<file path="src/rtl/inst_mem_ctrl.sv">
// Instruction memory controller.
// LOAD streams loader words into a single-port synchronous-read memory.
// RUN serves CPU fetches with a fixed one-cycle response latency.
module inst_mem_ctrl #(
  parameter int unsigned DEPTH_WORDS = 256,
  parameter logic [31:0] NOP_INST    = 32'h00000013
) (
  input  logic        clk,
  input  logic        rst,
  // loader stream
  input  logic        ld_valid,
  input  logic [31:0] ld_data,
  input  logic        ld_last,
  output logic        ld_ready,
  input  logic        reload,
  // cpu fetch port
  input  logic        cpu_req,
  input  logic [31:0] cpu_addr,
  output logic        cpu_valid,
  output logic [31:0] cpu_inst,
  output logic        cpu_stall,
  // memory port
  output logic        mem_en,
  output logic        mem_we,
  output logic [31:0] mem_addr,
  output logic [31:0] mem_wdata,
  input  logic [31:0] mem_rdata,
  // status
  output logic        load_done,
  output logic [31:0] load_words,
  output logic        err_misaligned,
  output logic        err_overflow
);

  localparam logic [31:0] LastIdx   = 32'(DEPTH_WORDS - 1);
  localparam logic [31:0] DepthWrds = 32'(DEPTH_WORDS);

  typedef enum logic [0:0] {StLoad, StRun} state_e;

  state_e      state_q, state_d;
  logic [31:0] load_words_q, load_words_d;
  logic        load_done_q, load_done_d;
  logic        err_mis_q, err_mis_d;
  logic        err_ovf_q, err_ovf_d;
  logic        resp_pend_q, resp_pend_d;
  logic        resp_nop_q, resp_nop_d;
  logic [31:0] inst_hold_q, inst_hold_d;

  logic        in_load;
  logic        xfer;
  logic        fetch;
  logic        fetch_rd;
  logic        addr_aligned;
  logic        addr_in_range;
  logic [31:0] resp_inst;

  // Request decode; rst gates everything so reset forces a quiet memory port.
  always_comb begin
    in_load       = (state_q == StLoad);
    addr_aligned  = (cpu_addr[1:0] == 2'b00);
    addr_in_range = ({2'b00, cpu_addr[31:2]} < DepthWrds);
    // reload wins over a same-cycle loader word
    xfer          = in_load && ld_valid && !reload && !rst;
    fetch         = !in_load && cpu_req && !rst;
    fetch_rd      = fetch && addr_aligned && addr_in_range;
  end

  // Output drive: memory port, loader handshake, fetch response.
  always_comb begin
    ld_ready  = in_load && !rst;
    cpu_stall = in_load;
    mem_en    = xfer || fetch_rd;
    mem_we    = xfer;
    mem_wdata = xfer ? ld_data : 32'h0;
    if (xfer) begin
      mem_addr = {load_words_q[29:0], 2'b00};
    end else if (fetch_rd) begin
      mem_addr = cpu_addr;
    end else begin
      mem_addr = 32'h0;
    end
    resp_inst      = resp_nop_q ? NOP_INST : mem_rdata;
    cpu_valid      = resp_pend_q;
    // Without a response the port keeps showing the last delivered word.
    cpu_inst       = resp_pend_q ? resp_inst : inst_hold_q;
    load_done      = load_done_q;
    load_words     = load_words_q;
    err_misaligned = err_mis_q;
    err_overflow   = err_ovf_q;
  end

  // Next-state: FSM, load counter, sticky flags and the response pipeline.
  always_comb begin
    state_d      = state_q;
    load_words_d = load_words_q;
    load_done_d  = load_done_q;
    err_mis_d    = err_mis_q;
    err_ovf_d    = err_ovf_q;
    inst_hold_d  = resp_pend_q ? resp_inst : inst_hold_q;
    // A fetch accepted this cycle always answers next cycle, even across reload.
    resp_pend_d  = fetch;
    resp_nop_d   = !fetch_rd;

    if (fetch && !addr_aligned) begin
      err_mis_d = 1'b1;
    end

    if (reload) begin
      state_d      = StLoad;
      load_words_d = 32'h0;
      load_done_d  = 1'b0;
      err_ovf_d    = 1'b0;
    end else begin
      unique case (state_q)
        StLoad: begin
          if (xfer) begin
            load_words_d = load_words_q + 32'd1;
            if (ld_last) begin
              state_d     = StRun;
              load_done_d = 1'b1;
            end else if (load_words_q == LastIdx) begin
              // Final memory word written without ld_last: stop loading.
              state_d     = StRun;
              load_done_d = 1'b1;
              err_ovf_d   = 1'b1;
            end
          end
        end
        StRun: begin
          state_d = StRun;
        end
        default: state_d = StLoad;
      endcase
    end
  end

  // State registers with asynchronous active-high reset.
  always_ff @(posedge clk or posedge rst) begin
    if (rst) begin
      state_q      <= StLoad;
      load_words_q <= 32'h0;
      load_done_q  <= 1'b0;
      err_mis_q    <= 1'b0;
      err_ovf_q    <= 1'b0;
      resp_pend_q  <= 1'b0;
      resp_nop_q   <= 1'b0;
      inst_hold_q  <= 32'h0;
    end else begin
      state_q      <= state_d;
      load_words_q <= load_words_d;
      load_done_q  <= load_done_d;
      err_mis_q    <= err_mis_d;
      err_ovf_q    <= err_ovf_d;
      resp_pend_q  <= resp_pend_d;
      resp_nop_q   <= resp_nop_d;
      inst_hold_q  <= inst_hold_d;
    end
  end

endmodule

</file>
<file path="config.mk">
export PLATFORM = ihp-sg13g2
export DESIGN_NAME = inst_mem_ctrl
export DESIGN_NICKNAME = d
export VERILOG_FILES = /design/src/rtl/inst_mem_ctrl.sv
export SDC_FILE = /design/constraint.sdc
export NUM_CORES = 1
export LEC_CHECK = 0
export BUFFER_PORTS_ARGS = -buffer_cell sg13g2_buf_4
export CAP_MARGIN = 40
export CELL_PAD_IN_SITES_DETAIL_PLACEMENT = 2
export CELL_PAD_IN_SITES_GLOBAL_PLACEMENT = 2
export CORE_ASPECT_RATIO = 1.5
export CORE_MARGIN = 20
export CORE_UTILIZATION = 28
export CTS_CLUSTER_SIZE = 7
export DETAILED_ROUTE_END_ITERATION = 7
export PLACE_DENSITY = 0.88
export RECOVER_POWER = 25
export SLEW_MARGIN = 20
export SYNTH_ARGS = -nofsm -noshare
export SYNTH_HDL_FRONTEND = slang
export SYNTH_SLANG_ARGS = --single-unit
</file>
<file path="constraint.sdc">
create_clock -name clk -period 8.7 [get_ports clk]
set_input_delay 1.74 -clock clk [delete_from_list [all_inputs] [get_ports clk]]
set_output_delay 1.74 -clock clk [all_outputs]
set_load 0.01 [all_outputs]
</file>
==> results of run 1 <==
-- critical path, stage by stage --
cell and delay, ns:
dlygate4sd2_1 0.20, nor2_1 0.22, nand2_1 0.24, nor2_1 0.24, buf_1 0.21, buf_1 0.19
buf_1 0.18, buf_1 0.17, buf_1 0.14, buf_1 0.14, and2_1 0.12, buf_4 0.10
-- routing by layer --
layer | up-vias | share of wire, %
Metal1 | 1957 | -
Metal3 | 37 | 41
Metal5 | - | 0.083
Metal4 | 2 | 0.96
Metal2 | 1806 | 58
-- kinds of logic (layout without fill, tap and decap cells) --
kind of cell / after synthesis / in the layout
AND/OR/NAND/NOR: 177 / 177
buffers and inverters: 79 / 352
flip-flops: 70 / 70
AO/OA/AOI/OAI: 53 / 53
XOR/XNOR: 27 / 27
other: 1 / 2
multiplexers: 1 / 1
-- power by group through the flow --
stage               logic [µW]  clock network [µW]  registers, µW
global route              55.5                 412            437
floorplan                 12.5                   0            441
global placement          50.8                   0            441
CTS                       53.5                 400            437
detailed placement        52.8                   0            441
finish                    52.0                 397            437
-- area by class of cell --
| class | count | area share (%) |
|---|---|---|
| Tie cell | 2 | 0.1344 |
| Clock inverter | 10 | 0.5039 |
| Inverter | 53 | 2.671 |
| Multi-Input combinational cell | 258 | 23.94 |
| Sequential cell | 70 | 31.75 |
| Timing Repair Buffer | 272 | 34.07 |
| Clock buffer | 17 | 6.938 |
-- stage by stage --
| stage | worst slack (ns) | area, µm² |
|---|---|---|
| global route | 2.785 | 10800 |
| finish | 3.066 | 10800 |
| detailed placement | 3.174 | 9997 |
| floorplan | 3.484 | 6516 |
| CTS | 3.175 | 10800 |
| global placement | 3.462 | 9997 |
-- placed cells by master (no fill, tap or decap), drive strengths merged --
cell / count
and4: 4
nor4: 17
dlygate4sd2: 33
dfrbpq: 70
a22oi: 32
and3: 2
nand2b: 2
o21ai: 14
nand2: 18
nor2: 36
nor2b: 1
and2: 59
nor3: 11
buf: 256
a21oi: 7
tielo: 2
nand4: 14
xnor2: 12
xor2: 15
mux2: 1
nand3: 9
or3: 4
inv: 63
-- how the worst max path moves through the flow --
| stage | endpoint | slack [ns] |
|---|---|---|
| CTS | mem_wdata[29] | 3.18 |
| global route | mem_wdata[29] | 2.78 |
| detailed placement | mem_wdata[29] | 3.17 |
| global placement | mem_wdata[25] | 3.46 |
| finish | mem_wdata[29] | 3.07 |
| floorplan | mem_addr[2] | 3.48 |
-- state kept, by name, indices dropped and copies added, names as in the netlist --
name            flops
resp_nop_q          1
state_q             1
cpu_valid           1
load_done           1
inst_hold_q        32
err_misaligned      1
err_overflow        1
load_words         32
==> results_tabular.tex, run 1 <==
\begin{tabular}{lr}
\hline
Metric & Value \\
\hline
\multicolumn{2}{l}{\textbf{STA}} \\
\quad Max Slew Vio Count & 0 \\
\quad Upper clock frequency limit & 177.5 MHz \\
\quad Worst hold slack across all endpoints & 0.3047 ns \\
\quad Final Hold Vio Count & 0 \\
\quad Final period demand of the worst path & 5.634 ns \\
\quad RSZ-0062 raised after global routing & false \\
\quad Final worst clock skew & 0.008089 ns \\
\quad Relative slew slack & 84.11\% \\
\quad Pins over their fanout limit & 1 \\
\quad Slew @ Worst Pin & 0.3983 ns \\
\quad Final setup violation count & 0 \\
\quad Ratio of final minimum period to clock period & 64.76\% \\
\quad Setup TNS Final & 0 ns \\
\multicolumn{2}{l}{\textbf{Cells and area}} \\
\quad Area growth, synth to finish & 65.96\% \\
\quad Share of layout cells above drive strength 1 & 32.55\% \\
\quad Final Non-Filler Cells & 682 \\
\quad Multi-input gate area & 2586 µm² \\
\quad Final Core Density & 47.88\% \\
\quad Final net count & 776 \\
\quad FF/Latch Area & 3429 µm² \\
\quad Number of filler instances in the final layout & 1435 \\
\quad \# diodes & 0 \\
\multicolumn{2}{l}{\textbf{Routing}} \\
\quad Routed Wire Length & 25.44 mm \\
\quad Per-cell routed wire length & 37.30 µm \\
\quad Number of optimization iterations in the first detailed-route pass & 4 \\
\quad Metal3 Routed Length & 10.32 mm \\
\quad DRC violations left & 0 \\
\quad Initial DRC Count & 155 \\
\quad Wire length on Metal2 & 14.85 mm \\
\quad Vias & 3802 \\
\quad Antenna Violating Nets Remaining & 0 \\
\quad Post-detailed-route via-to-cell ratio & 5.575 \\
\quad Detailed-routed wire length on Metal4 & 244 µm \\
\multicolumn{2}{l}{\textbf{GRT}} \\
\quad Metal3 track utilization from global routing & 12.54\% \\
\quad Metal4 global-route usage & 0.1674\% \\
\quad Layer with the highest usage after global routing & Metal2 \\
\quad Largest net degree at the start of global routing & 17 \\
\quad Global-route wire length before repair & 35.95 mm \\
\quad Metal2 capacity usage during global routing & 24.46\% \\
\quad Residual overflow from global routing & 0 \\
\quad Total global routing track utilization & 8.986\% \\
\quad Number of global-route vias before repair & 4144 \\
\quad Antenna violations before repair & 0 \\
\multicolumn{2}{l}{\textbf{Place}} \\
\quad Global placer's final weighted congestion & 0.5588 \\
\quad Total half-perimeter wirelength after legalization and detailed placement & 21.33 mm \\
\quad Placed Cells incl. Taps & 655 \\
\quad I/O Buffers & 235 \\
\multicolumn{2}{l}{\textbf{Yosys}} \\
\quad Synth Area per Inst & 15.95 µm² \\
\quad Sequential-to-total area share from yosys stat & 52.70\% \\
\quad Top area cells in the synthesized netlist & dfrbpq\_1 (53\%), and2\_1 (8.2\%), a22oi\_1 (5.3\%) \\
\quad Proportion of synthesized area in mux cells & 0.2788\% \\
\quad Top\_reg\_cell synth & dfrbpq\_1 \\
\quad Main combinational cell family by area after synthesis & simple AND/OR/NAND/NOR gates \\
\quad Area of the mapped netlist & 6508 µm² \\
\quad Flops \& latches, synth & 70 \\
\quad Most numerous cell in the Yosys netlist & dfrbpq\_1 \\
\quad Compound-cell area share of the yosys netlist & 8.263\% \\
\quad Gate Count Post-Synth & 408 \\
\quad Simple-gate share of the synthesized area & 25.15\% \\
\quad Yosys top cell area share & 52.70\% \\
\quad Xor/xnor cell area share of the yosys netlist & 6.023\% \\
\quad Total of warnings raised by yosys & 1 \\
\quad Biggest area consumer among synthesized cells & dfrbpq\_1 \\
\quad Synth unique cells & 26 \\
\quad Most instantiated cells after synthesis & dfrbpq\_1 (70), and2\_1 (59), inv\_1 (53) \\
\multicolumn{2}{l}{\textbf{Floorplanning}} \\
\quad Taps Inserted & 0 \\
\quad Initial cell density of the core & 28.85\% \\
\quad Die X & 164.5 µm \\
\quad Core Rows & 48 \\
\quad I/O Pins & 238 \\
\quad Floorplan Core Area & 22560 µm² \\
\quad Height of the chip & 226.7 µm \\
\quad Area of the die & 37290 µm² \\
\multicolumn{2}{l}{\textbf{Power}} \\
\quad Proportion of total power due to net switching & 15.89\% \\
\quad Power share of the clock group & 44.8\% \\
\quad Sequential group share of total power & 49.3\% \\
\quad Total design power & 885.9 µW \\
\quad Pwr/cell area & 82.02 nW/µm² \\
\quad Lkg Pwr & 0.8126 µW \\
\quad Fraction of power consumed by combinational cells & 5.9\% \\
\quad Internal & 744.4 µW \\
\quad Maximum resistive drop on vdd & 4.696 mV \\
\quad Net switching power & 140.7 µW \\
\multicolumn{2}{l}{\textbf{Worst setup path}} \\
\quad Minimum setup slack among reg-to-reg paths & 6.97 ns \\
\quad Type of the worst setup path & primary input to primary output \\
\quad Launching element type of the critical path & primary input \\
\quad Worst R2R Start & load\_words[13]\$\_DFFE\_PP0P\_ \\
\quad Endpoint arrival time on the critical path & 3.89 ns \\
\quad Worst r2r path cells & 5 \\
\quad Worst Path Max Fanout & 8 \\
\quad Worst EP required & 6.96 ns \\
\quad Launching instance or port of the critical path & rst \\
\quad Reg2Reg Capture Point & load\_words[31]\$\_DFFE\_PP0P\_ \\
\quad Element type at the critical path end & primary output \\
\multicolumn{2}{l}{\textbf{CTS}} \\
\quad CTS Buf Count & 17 \\
\quad Root Buffer & buf\_8 \\
\quad Post-cts resize count & 0 \\
\quad Number of buffers on the longest clock path & 2 \\
\quad TritonCTS clock tree & done \\
\quad Worst-skew pair later-pin latency & 0.30 ns \\
\quad Postcts setup bufs & 0 \\
\quad Clk pin slew, worst setup/hold paths & 0.03 ns \\
\quad Number of buffers inserted for hold repair after clock tree synthesis & 0 \\
\quad Number of sinks handled by clock tree synthesis & 70 \\
\quad H-tree depth & 4 \\
\multicolumn{2}{l}{\textbf{Run status}} \\
\quad Outcome & finished with violations \\
\quad Violated checks & fanout limit \\
\multicolumn{2}{l}{\textbf{Job}} \\
\quad Max Cap Viol & 0 \\
\multicolumn{2}{l}{\textbf{Hold path}} \\
\quad Kind of path behind the tightest hold check & flop to flop \\
\quad Hold path endpoint & load\_done\$\_DFFE\_PP0P\_ \\
\quad Worst hold path startpoint & load\_done\$\_DFFE\_PP0P\_ \\
\quad WHS Path Cells & 2 \\
\hline
\end{tabular}
Note: power is estimated with default switching activity, not from simulation.
==> run 2, diff against run 1 <==
Settings changed: ABC_AREA set to 1, CORE_UTILIZATION 28 to 23, PLACE_DENSITY 0.88 to 0.79.
Clock period 8.7 ns to 4.8 ns, I/O delays scaled along.
==> run 2 against run 1 <==
Net effect: critical path depth shrank 1; largest power group unchanged; the flow still finishes with violations (fanout limit); clock power is 82% higher; global-route usage fell by 0.86 points; non-clock buffer count fell by 1; clock skew rose by 0.0031 ns; via count up 7.0%; worst setup slack worse by 2.0 ns; sequential power is 100% higher; core utilization shrank 9.3 points; cell count is 9.7% higher.
==> results_tabular.tex, run 2 <==
\begin{tabular}{lr}
\hline
Metric & Value \\
\hline
\multicolumn{2}{l}{\textbf{STA}} \\
\quad Upper clock frequency limit & 270.5 MHz \\
\quad Slew @ Worst Pin & 0.3910 ns \\
\quad Final Hold Vio Count & 0 \\
\quad Relative slew slack & 84.41\% \\
\quad Final setup violation count & 0 \\
\quad Setup TNS Final & 0 ns \\
\quad Final period demand of the worst path & 3.696 ns \\
\quad Final worst clock skew & 0.01121 ns \\
\quad RSZ-0062 raised after global routing & false \\
\quad Ratio of final minimum period to clock period & 77.01\% \\
\quad Pins over their fanout limit & 1 \\
\quad Max Slew Vio Count & 0 \\
\multicolumn{2}{l}{\textbf{Place}} \\
\quad Global placer's final weighted congestion & 0.6499 \\
\quad I/O Buffers & 235 \\
\quad Cell Area, Placed & 10160 µm² \\
\quad Total half-perimeter wirelength after legalization and detailed placement & 23.38 mm \\
\multicolumn{2}{l}{\textbf{Cells and area}} \\
\quad Area growth, synth to finish & 64.59\% \\
\quad Share of layout cells above drive strength 1 & 33.16\% \\
\quad Commonest non-fill, non-tap cells in the layout & buf\_4 (225), inv\_1 (98), dfrbpq\_1 (70) \\
\quad Number of filler instances in the final layout & 1908 \\
\quad Final Core Density & 38.62\% \\
\quad Most common library cell in the layout ignoring fill and taps & buf\_4 \\
\quad \# diodes & 0 \\
\quad Final std cell area, no fill & 10900 µm² \\
\quad Final net count & 842 \\
\multicolumn{2}{l}{\textbf{Yosys}} \\
\quad Yosys top cell area share & 51.80\% \\
\quad Top area cells in the synthesized netlist & dfrbpq\_1 (52\%), o21ai\_1 (8.6\%), inv\_1 (7.2\%) \\
\quad Flops \& latches, synth & 70 \\
\quad Synth Area per Inst & 14.15 µm² \\
\quad Most numerous cell in the Yosys netlist & inv\_1 \\
\quad Total of warnings raised by yosys & 1 \\
\quad Synth unique cells & 22 \\
\quad Top\_reg\_cell synth & dfrbpq\_1 \\
\quad Sequential-to-total area share from yosys stat & 51.80\% \\
\quad Biggest area consumer among synthesized cells & dfrbpq\_1 \\
\quad Most instantiated cells after synthesis & inv\_1 (88), dfrbpq\_1 (70), o21ai\_1 (63) \\
\quad Area of the mapped netlist & 6621 µm² \\
\quad Gate Count Post-Synth & 468 \\
\multicolumn{2}{l}{\textbf{Worst setup path}} \\
\quad Worst Path Max Fanout & 8 \\
\quad Element type at the critical path end & primary output \\
\quad Worst setup path endpoint & mem\_wdata[21] \\
\quad Worst EP required & 3.84 ns \\
\quad Type of the worst setup path & primary input to primary output \\
\quad Reg2Reg Capture Point & load\_words[29]\$\_DFFE\_PP0P\_ \\
\quad Launching element type of the critical path & primary input \\
\quad Endpoint arrival time on the critical path & 2.74 ns \\
\quad Worst r2r path cells & 12 \\
\quad Minimum setup slack among reg-to-reg paths & 1.93 ns \\
\quad Worst R2R Start & load\_words[2]\$\_DFFE\_PP0P\_ \\
\quad Launching instance or port of the critical path & rst \\
\multicolumn{2}{l}{\textbf{Floorplanning}} \\
\quad Floorplan Core Area & 28220 µm² \\
\quad Initial cell density of the core & 23.46\% \\
\quad Area of the die & 44240 µm² \\
\quad I/O Pins & 238 \\
\quad Height of the chip & 247.8 µm \\
\quad Taps Inserted & 0 \\
\quad Core Rows & 54 \\
\quad Die X & 178.5 µm \\
\multicolumn{2}{l}{\textbf{GRT}} \\
\quad Total global routing track utilization & 8.127\% \\
\quad Largest net degree at the start of global routing & 17 \\
\quad Global-route wire length before repair & 38.82 mm \\
\quad Residual overflow from global routing & 0 \\
\quad Number of global-route vias before repair & 4511 \\
\quad Antenna violations before repair & 0 \\
\multicolumn{2}{l}{\textbf{Routing}} \\
\quad DRC violations left & 0 \\
\quad Number of optimization iterations in the first detailed-route pass & 4 \\
\quad Initial DRC Count & 186 \\
\quad Routed Wire Length & 26.69 mm \\
\quad Vias & 4070 \\
\quad Per-cell routed wire length & 35.68 µm \\
\quad Post-detailed-route via-to-cell ratio & 5.441 \\
\quad Antenna Violating Nets Remaining & 0 \\
\multicolumn{2}{l}{\textbf{CTS}} \\
\quad Number of buffers inserted for hold repair after clock tree synthesis & 0 \\
\quad Root Buffer & buf\_8 \\
\quad TritonCTS clock tree & done \\
\quad Post-cts resize count & 0 \\
\quad Postcts setup bufs & 0 \\
\quad Number of buffers on the longest clock path & 2 \\
\quad H-tree depth & 4 \\
\quad Worst-skew pair later-pin latency & 0.30 ns \\
\quad CTS Buf Count & 17 \\
\quad Number of sinks handled by clock tree synthesis & 70 \\
\quad Clk pin slew, worst setup/hold paths & 0.03 ns \\
\multicolumn{2}{l}{\textbf{Power}} \\
\quad Power share of the clock group & 39.2\% \\
\quad Internal & 1500 µW \\
\quad Pwr/cell area & 168.8 nW/µm² \\
\quad Sequential group share of total power & 47.7\% \\
\quad Lkg Pwr & 1.157 µW \\
\quad Net switching power & 338.4 µW \\
\quad Fraction of power consumed by combinational cells & 13.0\% \\
\quad Maximum resistive drop on vdd & 6.719 mV \\
\quad Proportion of total power due to net switching & 18.39\% \\
\multicolumn{2}{l}{\textbf{Job}} \\
\quad Max Cap Viol & 0 \\
\multicolumn{2}{l}{\textbf{Run status}} \\
\quad Outcome & finished with violations \\
\quad Violated checks & fanout limit \\
\multicolumn{2}{l}{\textbf{Hold path}} \\
\quad Kind of path behind the tightest hold check & flop to flop \\
\hline
\end{tabular}
run 2: cell count changes in the layout (fill, tap and decap cells not counted), moves of 23 or more:
| cell | change |
|---|---|
| and2_1 | -59 |
| o21ai_1 | +49 |
| nand2_1 | +40 |
| inv_1 | +35 |
| nor2b_1 | +33 |
| dlygate4sd2_1 | -32 |
| a22oi_1 | -29 |
| buf_4 | +23 |
run 2: worst min-delay path by stage:
stage	startpoint	to	slack [ns]	cells after the start
floorplan	err_misaligned$_DFFE_PP0P_	err_misaligned$_DFFE_PP0P_	0.29	1
global placement	err_misaligned$_DFFE_PP0P_	err_misaligned$_DFFE_PP0P_	0.28	1
detailed placement	err_misaligned$_DFFE_PP0P_	err_misaligned$_DFFE_PP0P_	0.29	1
CTS	err_misaligned$_DFFE_PP0P_	err_misaligned$_DFFE_PP0P_	0.30	1
global route	load_done$_DFFE_PP0P_	load_done$_DFFE_PP0P_	0.31	2
finish	err_misaligned$_DFFE_PP0P_	err_misaligned$_DFFE_PP0P_	0.29	1
run 2: worst max-delay path: stages:
cell	delay [ns]
dlygate4sd2_1	0.20
nor2_1	0.09
nand2_1	0.21
nor2_1	0.23
inv_1	0.16
buf_1	0.17
buf_1	0.17
buf_1	0.15
buf_1	0.16
nor2b_1	0.11
buf_4	0.13
run 2: logic make-up (layout without fill, tap and decap cells):
family | after synthesis | after routing | share of synthesized area [%]
and+or+nand+nor | 206 | 206 | 26.97
buffers and inverters | 107 | 386 | 9.318
AOI/OAI and AO/OA | 84 | 84 | 11.81
DFF | 70 | 70 | 51.80
other | 1 | 2 | 0.1096
run 2: per-layer routing:
layer	global-route usage, %	up-vias	routed length (µm)
Metal2	19.74	1918	13530
Metal4	0.2115	0	232
Metal1	-	2114	-
Metal3	13.20	38	12930
Metal5	0	-	0
run 2: power by group through the flow:
| stage | registers, µW | clock network [µW] | logic, µW |
|---|---|---|---|
| final | 878 | 722 | 240 |
| after global routing | 881 | 758 | 263 |
| after CTS | 879 | 732 | 246 |
| after detailed placement | 886 | 0 | 243 |
| after global placement | 883 | 0 | 236 |
| after floorplan | 884 | 0 | 75.9 |
run 2: layout make-up:
class	instances	area, µm²	share of cell area [%]
clock buffers	17	749.3	6.876
clock inverters	10	54.43	0.4995
inverters	88	479.0	4.396
multi-input cells	290	2564	23.53
flip-flops and latches	70	3429	31.47
tie cells	2	14.52	0.1332
repair buffers	271	3607	33.10
run 2: per-stage QoR:
stage / worst slack [ns] / hold WS [ns] / std cells / power (µW)
6_report: 1.104 / 0.2856 / 748 / 1840
3_3_place_gp: 1.472 / 0.2826 / 721 / 1119
2_1_floorplan: 1.148 / 0.2890 / 469 / 960.2
4_1_cts: 1.305 / 0.2951 / 748 / 1857
3_5_place_dp: 1.311 / 0.2854 / 721 / 1129
5_1_grt: 0.8602 / 0.3108 / 748 / 1902
==> run 3, diff against run 2 <==
Settings changed: CORE_UTILIZATION 23 to 26, PLACE_DENSITY 0.79 to 0.84.
Clock period 4.8 ns to 3.8 ns, I/O delays scaled along.
==> run 3 against run 2 <==
Net effect: the flow still finishes with violations (fanout limit); critical path depth shrank 1; sequential share of layout area grew 0.074 points; non-clock buffer count stayed put; flip-flop and latch count unchanged; critical path type unchanged; critical endpoint is now mem_wdata[27].
==> results_tabular.tex, run 3 (synthesis gave the netlist of run 2 again) <==
\begin{tabular}{lr}
\hline
Metric & Value \\
\hline
\multicolumn{2}{l}{\textbf{Run status}} \\
\quad Outcome & finished with violations \\
\quad Violated checks & fanout limit \\
\multicolumn{2}{l}{\textbf{Place}} \\
\quad Placement-stage worst setup slack & 0.8251 ns \\
\quad Global placer's final weighted congestion & 0.6532 \\
\quad I/O Buffers & 235 \\
\quad Total half-perimeter wirelength after legalization and detailed placement & 22.60 mm \\
\multicolumn{2}{l}{\textbf{Worst setup path}} \\
\quad Worst-path cell with the longest stage delay & nand2\_1 \\
\quad Delay contributed by the slowest stage of the critical path & 0.24 ns \\
\quad Element type at the critical path end & primary output \\
\quad Cell repeated most along the worst path & buf\_1 \\
\quad Series of cell instances along the critical path & dlygate4sd2\_1 > nor2\_1 > nand2\_1 > nor2\_2 > inv\_1 > buf\_1 > buf\_1 > buf\_1 > nor2b\_1 > buf\_4 \\
\quad Type of the worst setup path & primary input to primary output \\
\quad Worst EP required & 3.04 ns \\
\quad Worst Path Max Fanout & 8 \\
\quad Launching element type of the critical path & primary input \\
\quad Endpoint arrival time on the critical path & 2.41 ns \\
\multicolumn{2}{l}{\textbf{GRT}} \\
\quad Residual overflow from global routing & 0 \\
\quad Total global routing track utilization & 8.973\% \\
\quad Number of global-route vias before repair & 4447 \\
\quad Largest net degree at the start of global routing & 17 \\
\quad Antenna violations before repair & 0 \\
\quad Global-route wire length before repair & 38.08 mm \\
\multicolumn{2}{l}{\textbf{CTS}} \\
\quad Post-cts resize count & 0 \\
\quad Clk pin slew, worst setup/hold paths & 0.03 ns \\
\quad Number of buffers inserted for hold repair after clock tree synthesis & 0 \\
\quad Root Buffer & buf\_8 \\
\quad CTS Buf Count & 17 \\
\quad TritonCTS clock tree & done \\
\quad Number of buffers on the longest clock path & 2 \\
\quad Postcts setup bufs & 0 \\
\quad Number of sinks handled by clock tree synthesis & 70 \\
\quad Worst-skew pair later-pin latency & 0.29 ns \\
\quad H-tree depth & 4 \\
\multicolumn{2}{l}{\textbf{Hold path}} \\
\quad Kind of path behind the tightest hold check & flop to flop \\
\multicolumn{2}{l}{\textbf{Routing}} \\
\quad DRC violations left & 0 \\
\quad Post-detailed-route via-to-cell ratio & 5.445 \\
\quad Metal3 Routed Length & 12.73 mm \\
\quad Antenna Violating Nets Remaining & 0 \\
\quad Detailed-routed wire length on Metal4 & 318 µm \\
\quad Wire length on Metal2 & 13.27 mm \\
\quad Vias & 4073 \\
\quad Number of optimization iterations in the first detailed-route pass & 4 \\
\quad Per-cell routed wire length & 35.19 µm \\
\quad Routed Wire Length & 26.32 mm \\
\quad Initial DRC Count & 158 \\
\multicolumn{2}{l}{\textbf{Cells and area}} \\
\quad Most common library cell in the layout ignoring fill and taps & buf\_4 \\
\quad Share of layout cells above drive strength 1 & 32.35\% \\
\quad Commonest non-fill, non-tap cells in the layout & buf\_4 (218), inv\_1 (98), dfrbpq\_1 (70) \\
\quad Final net count & 842 \\
\quad Area growth, synth to finish & 64.21\% \\
\quad \# diodes & 0 \\
\multicolumn{2}{l}{\textbf{Floorplanning}} \\
\quad Core Rows & 50 \\
\quad Floorplan Core Area & 24590 µm² \\
\quad Area of the die & 40090 µm² \\
\quad Initial cell density of the core & 26.93\% \\
\quad I/O Pins & 238 \\
\quad Height of the chip & 235.4 µm \\
\quad Die X & 170.3 µm \\
\quad Taps Inserted & 0 \\
\multicolumn{2}{l}{\textbf{STA}} \\
\quad Final period demand of the worst path & 3.173 ns \\
\quad Setup TNS Final & 0 ns \\
\quad Final worst clock skew & 0.004256 ns \\
\quad Relative slew slack & 86.58\% \\
\quad Pins over their fanout limit & 1 \\
\quad Final setup violation count & 0 \\
\quad Final Hold Vio Count & 0 \\
\quad RSZ-0062 raised after global routing & false \\
\quad Max Slew Vio Count & 0 \\
\quad Slew @ Worst Pin & 0.3364 ns \\
\quad Ratio of final minimum period to clock period & 83.49\% \\
\quad Upper clock frequency limit & 315.2 MHz \\
\quad Smallest setup slack after layout & 0.6273 ns \\
\multicolumn{2}{l}{\textbf{Power}} \\
\quad Lkg Pwr & 0.9302 µW \\
\quad Maximum resistive drop on vdd & 5.359 mV \\
\quad Pwr/cell area & 213.5 nW/µm² \\
\multicolumn{2}{l}{\textbf{Job}} \\
\quad Max Cap Viol & 0 \\
\hline
\end{tabular}
[run 3: power breakdown]
part | internal, µW | switching [µW] | total [µW]
registers | 1100 | 14.0 | 1110
clock network | 637 | 271 | 909
logic | 161 | 142 | 303
[run 3: layout make-up]
class | instances | area (µm²)
clock inverter | 10 | 54.43
timing repair buffer | 271 | 3578
sequential | 70 | 3429
multi-input combinational | 290 | 2567
clock buffer | 17 | 749.3
inverter | 88 | 479.0
fill | 1651 | 13710
tie | 2 | 14.52
[run 3: worst max-delay path, delay by kind of cell]
kind / cells / cell delay (ns)
buf+inv: 6 / 0.97
simple gates: 4 / 0.68
[run 3: through the flow]
stage                     util (%)  hold slack (ns)  total power [µW]  instance area [µm²]  instances
final                        44.22           0.2887              2321                10870        748
after detailed placement     41.34           0.2905              1424                10160        721
after global routing         44.22           0.3115              2394                10870        748
after global placement       41.34           0.2805              1411                10160        721
after CTS                    44.61           0.2975              2339                10970        748
after floorplan                  -           0.2890              1213                 6628        469
[run 3: routing by layer]
layer   global-route usage (%)  share of wire, %  vias up
Metal1                       -                 -     2113
Metal2                   21.99                50     1898
Metal3                   14.65                48       62
Metal4                 0.04545               1.2        0
Metal5                       0                 0        -
[run 3: final timing paths]
path / from / endpoint / slack, ns / cells after the start
setup / recovery: rst / mem_wdata[27] / 0.63 / 10
hold / removal: err_misaligned$_DFFE_PP0P_ / err_misaligned$_DFFE_PP0P_ / 0.29 / 1
setup reg to reg: load_words[0]$_DFFE_PP0P_ / load_words[31]$_DFFE_PP0P_ / 1.00 / 13
hold reg to reg: err_misaligned$_DFFE_PP0P_ / err_misaligned$_DFFE_PP0P_ / 0.29 / 1
max in group asynchronous: rst / inst_hold_q[28]$_DFF_PP0_ / 1.90 / 6
min in group asynchronous: rst / state_q$_DFF_PP0_ / 1.09 / 3
